<file path="config.mk">
export PLATFORM = ihp-sg13g2
export DESIGN_NAME = fetch_unit
export DESIGN_NICKNAME = d
export VERILOG_FILES = /design/src/rtl/rv_fetch_pkg.sv /design/src/rtl/fetch_addr_check.sv /design/src/rtl/fetch_unit.sv
export SDC_FILE = /design/constraint.sdc
export NUM_CORES = 1
export LEC_CHECK = 0
export BUFFER_PORTS_ARGS = -buffer_cell sg13g2_buf_2
export CORE_UTILIZATION = 47
export CTS_BUF_LIST = sg13g2_buf_16
export DETAILED_ROUTE_END_ITERATION = 12
export PLACE_DENSITY = 0.74
export SYNTH_ARGS = -nofsm -noshare
export SYNTH_HDL_FRONTEND = slang
export SYNTH_SLANG_ARGS = --single-unit
</file>
<file path="constraint.sdc">
create_clock -name clk -period 3.58 [get_ports clk]
set_input_delay 0.358 -clock clk [delete_from_list [all_inputs] [get_ports clk]]
set_output_delay 0.358 -clock clk [all_outputs]
set_load 0.1 [all_outputs]
</file>
<file path="src/rtl/rv_fetch_pkg.sv">
// Shared definitions for the instruction-fetch stage.
//   NOP_ENC        : canonical no-op (addi x0,x0,0) shown when the IF/ID slot is empty
//   fetch_state_e  : fetch sequencer states
//   FAULT_MISALIGN : fault cause, target address not word aligned
//   FAULT_RANGE    : fault cause, target address beyond the instruction memory
package rv_fetch_pkg;

  localparam logic [31:0] NOP_ENC = 32'h0000_0013;

  typedef enum logic [1:0] {
    BOOT  = 2'd0,
    FETCH = 2'd1,
    FAULT = 2'd2
  } fetch_state_e;

  localparam logic FAULT_MISALIGN = 1'b0;
  localparam logic FAULT_RANGE    = 1'b1;

endpackage

</file>
<file path="src/rtl/fetch_addr_check.sv">
// Combinational legality check for a fetch byte address.
//   addr  : byte address to check
//   legal : word aligned and below MEM_WORDS*4
//   cause : reason the address is illegal; misalignment wins over range
module fetch_addr_check
  import rv_fetch_pkg::*;
#(
  parameter int MEM_WORDS = 1024
) (
  input  logic [31:0] addr,
  output logic        legal,
  output logic        cause
);

  // Compare in 33 bits so a memory of 2^30 words does not overflow the limit.
  localparam logic [32:0] LIMIT = 33'(MEM_WORDS) * 33'd4;

  logic aligned;
  logic in_range;

  assign aligned  = (addr[1:0] == 2'b00);
  assign in_range = ({1'b0, addr} < LIMIT);
  assign legal    = aligned && in_range;
  assign cause    = aligned ? FAULT_RANGE : FAULT_MISALIGN;

endmodule

</file>
<file path="src/rtl/fetch_unit.sv">
// Instruction-fetch stage: owns the PC, drives a combinational word-addressed
// instruction memory, and registers each fetched word into an IF/ID slot with
// a valid/ready handshake. Redirects from execute flush the slot; misaligned
// or out-of-range fetch targets raise a sticky fault until the next redirect.
// Ports:
//   clk, rst                 : clock (rising edge), asynchronous active-high reset
//   pc_o                     : fetch byte address to memory (memory uses pc_o[31:2])
//   instr_i                  : memory read data for pc_o, same cycle
//   redirect_i/redirect_pc_i : taken branch/jump and its byte target
//   out_valid_o/out_ready_i  : IF/ID slot handshake
//   out_instr_o/out_pc_o     : slot instruction and its byte address
//   fault_o/fault_cause_o/fault_pc_o : sticky fetch fault, cause, offending address
//   fetch_count_o            : completed slot handshakes, wraps mod 2^32
module fetch_unit
  import rv_fetch_pkg::*;
#(
  parameter logic [31:0] RESET_PC  = 32'h0000_0000,
  parameter int          MEM_WORDS = 1024,
  parameter logic [31:0] NOP_INSTR = NOP_ENC
) (
  input  logic        clk,
  input  logic        rst,
  output logic [31:0] pc_o,
  input  logic [31:0] instr_i,
  input  logic        redirect_i,
  input  logic [31:0] redirect_pc_i,
  output logic        out_valid_o,
  input  logic        out_ready_i,
  output logic [31:0] out_instr_o,
  output logic [31:0] out_pc_o,
  output logic        fault_o,
  output logic        fault_cause_o,
  output logic [31:0] fault_pc_o,
  output logic [31:0] fetch_count_o
);

  fetch_state_e state;
  logic [31:0]  pc;
  logic         pc_legal;
  logic         pc_cause;
  logic         rpc_legal;
  logic         rpc_cause;
  logic         slot_free;

  assign pc_o      = pc;
  assign slot_free = !out_valid_o || out_ready_i;

  fetch_addr_check #(.MEM_WORDS(MEM_WORDS)) u_pc_check (
    .addr  (pc),
    .legal (pc_legal),
    .cause (pc_cause)
  );

  fetch_addr_check #(.MEM_WORDS(MEM_WORDS)) u_redirect_check (
    .addr  (redirect_pc_i),
    .legal (rpc_legal),
    .cause (rpc_cause)
  );

  // PC -> IF/ID slot register boundary
  always_ff @(posedge clk or posedge rst) begin
    if (rst) begin
      state         <= BOOT;
      pc            <= RESET_PC;
      out_valid_o   <= 1'b0;
      out_instr_o   <= NOP_INSTR;
      out_pc_o      <= 32'h0;
      fault_o       <= 1'b0;
      fault_cause_o <= 1'b0;
      fault_pc_o    <= 32'h0;
      fetch_count_o <= 32'h0;
    end else begin
      // A handshake completes even in the cycle a redirect flushes the slot.
      if (out_valid_o && out_ready_i) begin
        fetch_count_o <= fetch_count_o + 32'd1;
      end

      if (redirect_i) begin
        out_valid_o <= 1'b0;
        out_instr_o <= NOP_INSTR;
        pc          <= redirect_pc_i;
        if (rpc_legal) begin
          fault_o <= 1'b0;
          state   <= FETCH;
        end else begin
          fault_o       <= 1'b1;
          fault_cause_o <= rpc_cause;
          fault_pc_o    <= redirect_pc_i;
          state         <= FAULT;
        end
      end else begin
        case (state)
          BOOT: begin
            state <= FETCH;
          end
          FETCH: begin
            // When the slot is occupied and not accepted, pc and slot hold.
            if (slot_free) begin
              if (pc_legal) begin
                out_instr_o <= instr_i;
                out_pc_o    <= pc;
                out_valid_o <= 1'b1;
                pc          <= pc + 32'd4;
              end else begin
                out_valid_o   <= 1'b0;
                out_instr_o   <= NOP_INSTR;
                fault_o       <= 1'b1;
                fault_cause_o <= pc_cause;
                fault_pc_o    <= pc;
                state         <= FAULT;
              end
            end
          end
          FAULT: begin
            out_valid_o <= 1'b0;
            out_instr_o <= NOP_INSTR;
          end
          default: begin
            state <= BOOT;
          end
        endcase
      end
    end
  end

endmodule

</file>
==> results.sh, run 1 <==
export IMPL_die_width_um=197.9
export IMPL_cts_inserted_buffers=49
export IMPL_timing_fmax_ghz=0.4920
export IMPL_synth_mux_area_share_pct=10.04
export IMPL_p_total_w=0.005880
export IMPL_insertion_delay_ns=0.28
export IMPL_required_ns=3.73
export IMPL_netlist_area_mm2=0.01247
export IMPL_dr_pass1_iters=5
export IMPL_status="finished, violations left"
export IMPL_relSlewSlack_pct=84.21
export IMPL_comb_power_share_pct=9.5
export IMPL_arrival_ns=2.18
export IMPL_leakagePower_nw=711.2
export IMPL_numPortBuffers=230
export IMPL_synth_comb_area_leader="simple AND/OR/NAND/NOR gates"
export IMPL_ctsHoldBuffers=0
export IMPL_drt_wirelength_per_cell_um=31.41
export IMPL_area_growth_pct=35.10
export IMPL_grt_total_usage_pct=9.099
export IMPL_design_core_area_mm2=0.02576
export IMPL_final_antenna_net_count=0
export IMPL_tritoncts="built"
export IMPL_die_area_mm2=0.03917
export IMPL_seqPwrFrac_pct=44.9
export IMPL_final_max_slew_viol_count=0
export IMPL_worst_pin_slew_ns=0.3958
export IMPL_netSwitchingFraction_pct=19.92
export IMPL_syn_area_per_cell_um2=22.89
export IMPL_grt_setup_unrepaired="no"
export IMPL_routed_wl_metal4_um=344
export IMPL_switchingPower_w=0.001172
export IMPL_htreeDepth=5
export IMPL_finalClockSkew_ns=0.006576
export IMPL_drt_metal2_wl_um=14000
export IMPL_grt_max_degree=17
export IMPL_syn_inst=545
export IMPL_start_kind="flip-flop"
export IMPL_ys_warnings_count=1
export IMPL_row_count=42
export IMPL_fanout_violations=1
export IMPL_grt_overflow_total=0
export IMPL_cts_resized=0
export IMPL_slowest_stage="nor4_2"
export IMPL_dp_hpwl_um=21160
export IMPL_nets=922
export IMPL_slowest_delay_ns=0.37
export IMPL_cts_setup_buffers=0
export IMPL_route_detailed_drc=0
export IMPL_finalSetupViolCount=0
export IMPL_nWellTaps=0
export IMPL_crit_fanout=8
export IMPL_internal_power_w=0.004708
export IMPL_cts_root_buffer="buf_16"
export IMPL_ir_drop_uv=3134
export IMPL_grt_pass1_wl_um=40560
export IMPL_synth_seq_cells=165
export IMPL_drt_first_iter_violations=213
export IMPL_route_metal3_wl_um=12580
export IMPL_die_h_um=197.9
export IMPL_initial_core_util_pct=48.43
export IMPL_yosysSeqAreaShare_pct=64.81
export IMPL_dr_total_vias=4996
export IMPL_antenna_cells=0
export IMPL_clock_path_buffers=3
export IMPL_antenna_found_initial=0
export IMPL_ys_types=33
export IMPL_p_per_area_mw_per_mm2=348.9
export IMPL_synth_nets=613
export IMPL_clk_pin_slew_ns=0.02
export IMPL_violations="max-fanout violations"
export IMPL_grt_pass1_vias=5552
export IMPL_clkPwrFrac_pct=45.7
export IMPL_end_kind="flip-flop"
export IMPL_totalWireLength_um=26920
export IMPL_gp_congestion=0.5841
export IMPL_synth_simple_area_share_pct=11.13
export IMPL_tns_ns=0
export IMPL_period_share_pct=56.78
export IMPL_ioPinCount=231
export IMPL_yosys_most_used_dff="dfrbpq_1"
export IMPL_min_period_ns=2.033
export IMPL_worstHoldPathType="in -> reg"
export IMPL_worstPathCellList="nor4_1, nand3_1, nor4_2, buf_1, buf_1, buf_1, nand2b_1, o21ai_1"
export IMPL_hold_violations=0
export IMPL_path_class="reg -> reg"
export IMPL_synth_compound_area_share_pct=4.748
export IMPL_drive_gt1_share_pct=33.49
export IMPL_crit_top_cell="buf_1"
export IMPL_viasPerCell=5.830
export IMPL_synthXorXnorAreaFrac_pct=4.306
export IMPL_cts_sinks=165
export IMPL_max_cap_viol_count=0
-- critical path, delay by kind of cell, from the launching register on --
family	cells	cell delay [ns]
AND/OR/NAND/NOR	4	0.99
buffers and inverters	3	0.66
flip-flops	1	0.19
AO/OA/AOI/OAI	1	0.05
-- cells in the final DEF (no fill, tap or decap), drive strengths merged --
cell,count
xor2,6
nand2,30
nor2,13
nor4,15
nand3b,1
a21o,3
and4,4
or4,4
inv,52
a21oi,3
and2,10
or3,1
mux2,69
o21ai,19
nor2b,24
nand4,11
xnor2,31
and3,6
nand2b,5
a221oi,2
or2,2
a22oi,30
dfrbpq,165
buf,335
nor3,4
nand3,12
-- worst paths after layout --
| check | from | to | slack [ns] | cells past startpoint |
|---|---|---|---|---|
| worst max-delay path | pc_o[18]$_DFFE_PP0P_ | out_instr_o[1]$_DFFE_PP1P_ | 1.55 | 8 |
| worst min-delay path | redirect_pc_i[3] | pc_o[3]$_DFFE_PP0P_ | 0.26 | 3 |
| worst max register to register | pc_o[18]$_DFFE_PP0P_ | out_instr_o[1]$_DFFE_PP1P_ | 1.55 | 8 |
| worst min register to register | out_pc_o[27]$_DFFE_PP0P_ | out_pc_o[27]$_DFFE_PP0P_ | 0.27 | 1 |
| max in group asynchronous | rst | out_instr_o[17]$_DFFE_PP0P_ | 2.18 | 6 |
| min in group asynchronous | rst | pc_o[2]$_DFFE_PP0P_ | 0.38 | 2 |
-- routing by layer --
metal	GRT usage, %	up-vias	part of all wire (%)
Metal4	0.2035	2	1.3
Metal3	15.02	58	47
Metal5	0	-	0.0037
Metal1	-	2634	-
Metal2	21.87	2302	52
-- metrics by stage --
step                setup WS (ns)  instances  hold slack (ns)  utilization, %  cell area [um^2]
finish                      1.547        857           0.2623           65.43             16850
global route                1.333        857           0.2442           65.43             16850
CTS                         1.512        857           0.2410           65.43             16850
detailed placement          1.473        803           0.2668           56.69             14600
global placement            1.543        803           0.2656           56.69             14600
floorplan                  0.2077        545           0.2982               -             12470
-- synthesized netlist by cell type (5+ instances only) --
| cell | count | share of area [%] |
|---|---|---|
| nand3_1 | 12 | 0.87 |
| and2_1 | 10 | 0.73 |
| mux2_1 | 69 | 10 |
| buf_8 | 8 | 1.5 |
| a22oi_1 | 30 | 2.6 |
| buf_2 | 5 | 0.36 |
| xor2_1 | 6 | 0.70 |
| dfrbpq_1 | 165 | 65 |
| xnor2_1 | 31 | 3.6 |
| nor2b_1 | 24 | 1.7 |
| inv_1 | 47 | 2.1 |
| o21ai_1 | 19 | 1.4 |
| buf_1 | 12 | 0.70 |
| nor2_1 | 13 | 0.76 |
| and3_1 | 6 | 0.61 |
| nand2b_1 | 5 | 0.36 |
| nand2_1 | 30 | 1.7 |
| nand4_1 | 11 | 0.96 |
| nor4_1 | 12 | 1.0 |
-- state kept, by name (all words and copies together), names as in the netlist --
signal	count
state	2
fault_pc_o	32
fault_o	1
fault_cause_o	1
fetch_count_o	32
out_instr_o	32
out_pc_o	32
pc_o	32
out_valid_o	1
-- power by group through the flow --
stage	clock (W)	sequential (W)	combinational [W]
2_1_floorplan	0	0.00297	0.000116
3_3_place_gp	0	0.00265	0.000556
3_5_place_dp	0	0.00265	0.000560
4_1_cts	0.00270	0.00264	0.000560
5_1_grt	0.00279	0.00265	0.000580
6_report	0.00269	0.00264	0.000556
-- cell type report --
| class | instances | area, um^2 |
|---|---|---|
| Multi-Input combinational cell | 305 | 3770 |
| Inverter | 47 | 255.8 |
| Fill cell | 1150 | 8905 |
| Clock inverter | 5 | 27.22 |
| Sequential cell | 165 | 8083 |
| Timing Repair Buffer | 286 | 2493 |
| Clock buffer | 49 | 2223 |
-- kinds of logic after synthesis --
| family | count (synthesis) |
|---|---|
| AO/OA/AOI/OAI | 57 |
| XOR/XNOR | 37 |
| buffers and inverters | 75 |
| flip-flops | 165 |
| multiplexers | 69 |
| AND/OR/NAND/NOR | 142 |
Power figures use the tool's default switching activity.
==> run 2: changes to the inputs <==
--- a/config.mk
+++ b/config.mk
@@ -6,10 +6,10 @@
 export NUM_CORES = 1
 export LEC_CHECK = 0
 export BUFFER_PORTS_ARGS = -buffer_cell sg13g2_buf_2
-export CORE_UTILIZATION = 47
+export CORE_UTILIZATION = 52
 export CTS_BUF_LIST = sg13g2_buf_16
 export DETAILED_ROUTE_END_ITERATION = 12
-export PLACE_DENSITY = 0.74
+export PLACE_DENSITY = 0.78
 export SYNTH_ARGS = -nofsm -noshare
 export SYNTH_HDL_FRONTEND = slang
 export SYNTH_SLANG_ARGS = --single-unit
==> constraint.sdc (replaced) <==
create_clock -name clk -period 2.1 [get_ports clk]
set_input_delay 0.21 -clock clk [delete_from_list [all_inputs] [get_ports clk]]
set_output_delay 0.21 -clock clk [all_outputs]
set_load 0.1 [all_outputs]
==> run 2 against run 1 <==
  * The run still ends with max-fanout violations unresolved
  * Total power up 71%
  * Setup slack got worse by 1.1 ns
  * Register-to-register slack worse by 1.1 ns
  * Critical endpoint is now out_instr_o[4]$_DFFE_PP1P_
  * Highest routed layer unchanged
==> results.sh, run 2 (synthesis gave the netlist of run 1 again) <==
export IMPL_status="finished, violations left"
export IMPL_violations="max-fanout violations"
export IMPL_final_max_slew_viol_count=0
export IMPL_cts_setup_buffers=0
export IMPL_finalSetupViolCount=0
export IMPL_worst_pin_slew_ns=0.3902
export IMPL_crit_fanout=8
export IMPL_clock_path_buffers=3
export IMPL_insertion_delay_ns=0.29
export IMPL_ctsHoldBuffers=0
export IMPL_numPortBuffers=230
export IMPL_route_metal3_wl_um=12380
export IMPL_grt_total_usage_pct=10.42
export IMPL_nWellTaps=0
export IMPL_grt_pass1_vias=5592
export IMPL_drt_metal2_wl_um=15090
export IMPL_antenna_found_initial=0
export IMPL_finalClockSkew_ns=0.004321
export IMPL_die_area_mm2=0.03605
export IMPL_tritoncts="built"
export IMPL_design_core_area_mm2=0.02337
export IMPL_initial_core_util_pct=53.38
export IMPL_dr_total_vias=5280
export IMPL_nets=929
export IMPL_cts_inserted_buffers=49
export IMPL_end_kind="flip-flop"
export IMPL_arrival_ns=1.83
export IMPL_gp_congestion=0.5809
export IMPL_max_cap_viol_count=0
export IMPL_p_per_area_mw_per_mm2=593.1
export IMPL_mostFrequentLayoutCell="buf_2"
export IMPL_drt_first_iter_violations=288
export IMPL_cts_sinks=165
export IMPL_cts_resized=0
export IMPL_drt_wirelength_per_cell_um=32.81
export IMPL_cts_root_buffer="buf_16"
export IMPL_drive_gt1_share_pct=34.49
export IMPL_viasPerCell=6.111
export IMPL_die_width_um=189.9
export IMPL_final_cell_mix="buf_2 (238), dfrbpq_1 (165), mux2_1 (69)"
export IMPL_htreeDepth=5
export IMPL_ioPinCount=231
export IMPL_required_ns=2.23
export IMPL_relSlewSlack_pct=84.44
export IMPL_area_growth_pct=35.90
export IMPL_grt_pass1_wl_um=42470
export IMPL_grt_overflow_total=0
export IMPL_tns_ns=0
export IMPL_worstHoldPathType="in -> reg"
export IMPL_fanout_violations=1
export IMPL_totalWireLength_um=28350
export IMPL_dp_hpwl_um=21430
export IMPL_path_class="reg -> reg"
export IMPL_route_detailed_drc=0
export IMPL_die_h_um=189.9
export IMPL_row_count=40
export IMPL_ir_drop_uv=9506
export IMPL_hold_violations=0
export IMPL_routed_wl_metal4_um=879
export IMPL_min_period_ns=1.700
export IMPL_setup_slack_ns=0.4004
export IMPL_period_share_pct=80.93
export IMPL_pre_cts_ws_ns=0.4242
export IMPL_grt_setup_unrepaired="no"
export IMPL_grt_max_degree=17
export IMPL_clk_pin_slew_ns=0.02
export IMPL_antenna_cells=0
export IMPL_final_antenna_net_count=0
export IMPL_leakagePower_nw=568.4
export IMPL_dr_pass1_iters=5
export IMPL_timing_fmax_ghz=0.5884
export IMPL_start_kind="flip-flop"
-- run 2: through the flow --
step                      hold slack [ns]  power [W]  std cells  cell area (um^2)  util (%)
final                              0.1138    0.01005        864             16950     72.54
after global routing               0.1012    0.01026        864             16950     72.54
after CTS                         0.09593    0.01008        864             16950     72.54
after detailed placement           0.2658   0.005479        810             14700     62.91
after global placement             0.2642   0.005465        810             14700     62.91
after floorplan                    0.2982   0.005237        545             12480         -
-- run 2: layout make-up --
cell class / count / area [um^2]
flip-flops and latches: 165 / 8083
fillers: 906 / 6418
multi-input cells: 305 / 3770
repair buffers: 293 / 2591
clock buffers: 49 / 2223
inverters: 47 / 257.6
clock inverters: 5 / 27.22
-- run 2: where the power goes --
part	switching [W]	total (W)	internal [W]
sequential	0.0000827	0.00450	0.00441
combinational	0.000727	0.000958	0.000231
clock	0.00122	0.00460	0.00338
-- run 2: layer usage --
| metal | share of wire (%) | vias to the layer above | GRT usage (%) |
|---|---|---|---|
| Metal2 | 53 | 2506 | 26.84 |
| Metal3 | 44 | 130 | 15.84 |
| Metal1 | - | 2642 | - |
| Metal5 | 0.018 | - | 0 |
| Metal4 | 3.1 | 2 | 0.2224 |
-- run 2: final timing paths --
path	startpoint	endpoint	slack, ns	cells past startpoint
max reg2reg	pc_o[21]$_DFFE_PP0P_	out_instr_o[4]$_DFFE_PP1P_	0.40	7
min reg2reg	out_pc_o[29]$_DFFE_PP0P_	out_pc_o[29]$_DFFE_PP0P_	0.27	1
max	pc_o[21]$_DFFE_PP0P_	out_instr_o[4]$_DFFE_PP1P_	0.40	7
min in group asynchronous	rst	pc_o[9]$_DFFE_PP0P_	0.33	3
max in group asynchronous	rst	fault_pc_o[22]$_DFFE_PP0P_	1.21	5
min	redirect_pc_i[2]	pc_o[2]$_DFFE_PP0P_	0.11	3
-- run 2: worst max-delay path, stage by stage (launching register included) --
cell and delay, ns:
dfrbpq_1 0.21, nor4_2 0.23, nand4_1 0.25, nor4_2 0.36
buf_8 0.18, buf_2 0.13, nand2b_1 0.11, o21ai_1 0.09
==> run 3: changes to the inputs <==
--- a/config.mk
+++ b/config.mk
@@ -6,10 +6,10 @@
 export NUM_CORES = 1
 export LEC_CHECK = 0
 export BUFFER_PORTS_ARGS = -buffer_cell sg13g2_buf_2
-export CORE_UTILIZATION = 52
+export CORE_UTILIZATION = 47
 export CTS_BUF_LIST = sg13g2_buf_16
 export DETAILED_ROUTE_END_ITERATION = 12
-export PLACE_DENSITY = 0.78
+export PLACE_DENSITY = 0.74
 export SYNTH_ARGS = -nofsm -noshare
 export SYNTH_HDL_FRONTEND = slang
 export SYNTH_SLANG_ARGS = --single-unit
==> constraint.sdc (replaced) <==
create_clock -name clk -period 1.45 [get_ports clk]
set_input_delay 0.145 -clock clk [delete_from_list [all_inputs] [get_ports clk]]
set_output_delay 0.145 -clock clk [all_outputs]
set_load 0.1 [all_outputs]
==> run 3 against run 2 <==
  * The flow still finishes with violations (max-fanout violations)
  * Sequential share of layout area decreased by 1.2 points
  * First-iteration DRC count fell by 44%
  * Critical path depth is 1 higher
  * Count of clock-buffer cells in the layout did not move
  * Die area is 8.6% higher
  * Largest cell class unchanged
  * Utilization is 4.4 points lower
  * Clock skew about the same
==> results.sh, run 3 (synthesis gave the netlist of run 1 again) <==
export IMPL_grt_pass1_wl_um=42360
export IMPL_die_h_um=197.9
export IMPL_period_share_pct=97.46
export IMPL_crit_end="fault_cause_o$_DFFE_PP0P_"
export IMPL_p_per_area_mw_per_mm2=834.3
export IMPL_p_total_w=0.01464
export IMPL_worstHoldPathType="in -> reg"
export IMPL_row_count=42
export IMPL_route_detailed_drc=0
export IMPL_gp_congestion=0.5807
export IMPL_htreeDepth=5
export IMPL_drt_wirelength_per_cell_um=31.57
export IMPL_grt_overflow_total=0
export IMPL_ir_drop_uv=7366
export IMPL_final_antenna_net_count=0
export IMPL_drt_first_iter_violations=162
export IMPL_end_kind="flip-flop"
export IMPL_drive_gt1_share_pct=40.36
export IMPL_ctsHoldBuffers=0
export IMPL_finalSetupViolCount=0
export IMPL_hold_violations=0
export IMPL_routed_wl_metal4_um=492
export IMPL_clock_path_buffers=3
export IMPL_clk_pin_slew_ns=0.02
export IMPL_tritoncts="built"
export IMPL_dr_pass1_iters=4
export IMPL_ioPinCount=231
export IMPL_arrival_ns=1.58
export IMPL_status="finished, violations left"
export IMPL_antenna_cells=0
export IMPL_numPortBuffers=230
export IMPL_totalWireLength_um=28320
export IMPL_grt_setup_unrepaired="yes"
export IMPL_route_metal3_wl_um=13200
export IMPL_worst_pin_slew_ns=0.2502
export IMPL_dp_hpwl_um=21900
export IMPL_final_cell_mix="buf_2 (243), dfrbpq_1 (128), mux2_1 (69)"
export IMPL_critPathLaunch="pc_o[17]$_DFFE_PP0P_"
export IMPL_grt_pass1_vias=5682
export IMPL_cts_root_buffer="buf_16"
export IMPL_reg2reg_from="pc_o[17]$_DFFE_PP0P_"
export IMPL_fanout_violations=1
export IMPL_nets=958
export IMPL_initial_core_util_pct=48.43
export IMPL_area_growth_pct=40.64
export IMPL_final_max_slew_viol_count=0
export IMPL_dr_total_vias=5237
export IMPL_die_area_mm2=0.03917
export IMPL_viasPerCell=5.838
export IMPL_ff2ff_path_depth=8
export IMPL_design_core_area_mm2=0.02576
export IMPL_crit_fanout=8
export IMPL_path_class="reg -> reg"
export IMPL_antenna_found_initial=0
export IMPL_insertion_delay_ns=0.28
export IMPL_nWellTaps=0
export IMPL_mostFrequentLayoutCell="buf_2"
export IMPL_drt_metal2_wl_um=14620
export IMPL_max_cap_viol_count=0
export IMPL_start_kind="flip-flop"
export IMPL_r2r_end="fault_cause_o$_DFFE_PP0P_"
export IMPL_multi_input_area_mm2=0.003841
export IMPL_seqCellArea_mm2=0.008150
export IMPL_min_period_ns=1.413
export IMPL_n_fill_cell=1099
export IMPL_grt_max_degree=17
export IMPL_violations="max-fanout violations"
export IMPL_cts_sinks=165
export IMPL_leakagePower_nw=685.1
export IMPL_die_width_um=197.9
export IMPL_final_core_util_pct=68.11
export IMPL_ff2ff_setup_slack_ns=0.04
export IMPL_cts_inserted_buffers=49
export IMPL_finalClockSkew_ns=0.004324
export IMPL_relSlewSlack_pct=90.02
export IMPL_required_ns=1.61
export IMPL_grt_total_usage_pct=9.465
export IMPL_timing_fmax_ghz=0.7076
==> run 3: power by group <==
| part | switching, W | total (W) | internal (W) |
|---|---|---|---|
| Clock | 0.00178 | 0.00669 | 0.00491 |
| Sequential | 0.000119 | 0.00653 | 0.00641 |
| Combinational | 0.00106 | 0.00141 | 0.000355 |
==> run 3: timing repair <==
action | CTS | global route
resized for setup | 2 | 20
endpoints found under the setup margin | 65 | 70
setup buffers | 3 | 12
pin swaps | 3 | 10
==> run 3: worst min path at each step <==
stage | from | endpoint | depth (start not counted)
5_1_grt | redirect_pc_i[4] | pc_o[4]$_DFFE_PP0P_ | 3
6_report | redirect_pc_i[4] | pc_o[4]$_DFFE_PP0P_ | 3
3_5_place_dp | out_pc_o[22]$_DFFE_PP0P_ | out_pc_o[22]$_DFFE_PP0P_ | 1
4_1_cts | redirect_pc_i[4] | pc_o[4]$_DFFE_PP0P_ | 3
2_1_floorplan | redirect_pc_i[10] | pc_o[10]$_DFFE_PP0P_ | 2
3_3_place_gp | out_pc_o[30]$_DFFE_PP0P_ | out_pc_o[30]$_DFFE_PP0P_ | 1
==> run 3: routing by layer <==
| layer | vias to the layer above | part of all wire (%) | GRT usage, % |
|---|---|---|---|
| Metal2 | 2462 | 52 | 22.82 |
| Metal4 | 0 | 1.7 | 0.2601 |
| Metal3 | 68 | 47 | 15.53 |
| Metal5 | - | 0 | 0 |
| Metal1 | 2707 | - | - |
==> run 3: area by class of cell <==
class / instances / area share [%]
Inverter: 47 / 1.489
Clock inverter: 9 / 0.2792
Clock buffer: 49 / 12.67
Timing Repair Buffer: 322 / 17.21
Multi-Input combinational cell: 305 / 21.89
Sequential cell: 165 / 46.46
==> run 3: worst max-delay path, cell delays in order, from the launching register on <==
cell and delay, ns:
dfrbpq_2 0.19, nor4_2 0.21, buf_1 0.11, and3_1 0.12, a21oi_1 0.08, o21ai_1 0.16
buf_8 0.13, buf_4 0.13, mux2_1 0.17
==> run 3: per-stage QoR <==
| step | worst slack (ns) | setup TNS [ns] | cell area [um^2] | hold WS, ns | instances |
|---|---|---|---|---|---|
| finish | 0.03679 | 0 | 17540 | 0.04739 | 897 |
| floorplan | 0.003012 | 0 | 12560 | 0.2537 | 545 |
| CTS | 0.005412 | 0 | 17310 | 0.02702 | 885 |
| global route | -0.06947 | -0.2006 | 17540 | 0.02435 | 897 |
| global placement | -0.04192 | -0.6515 | 14980 | 0.2649 | 824 |
| detailed placement | -0.1209 | -3.419 | 14980 | 0.2664 | 824 |
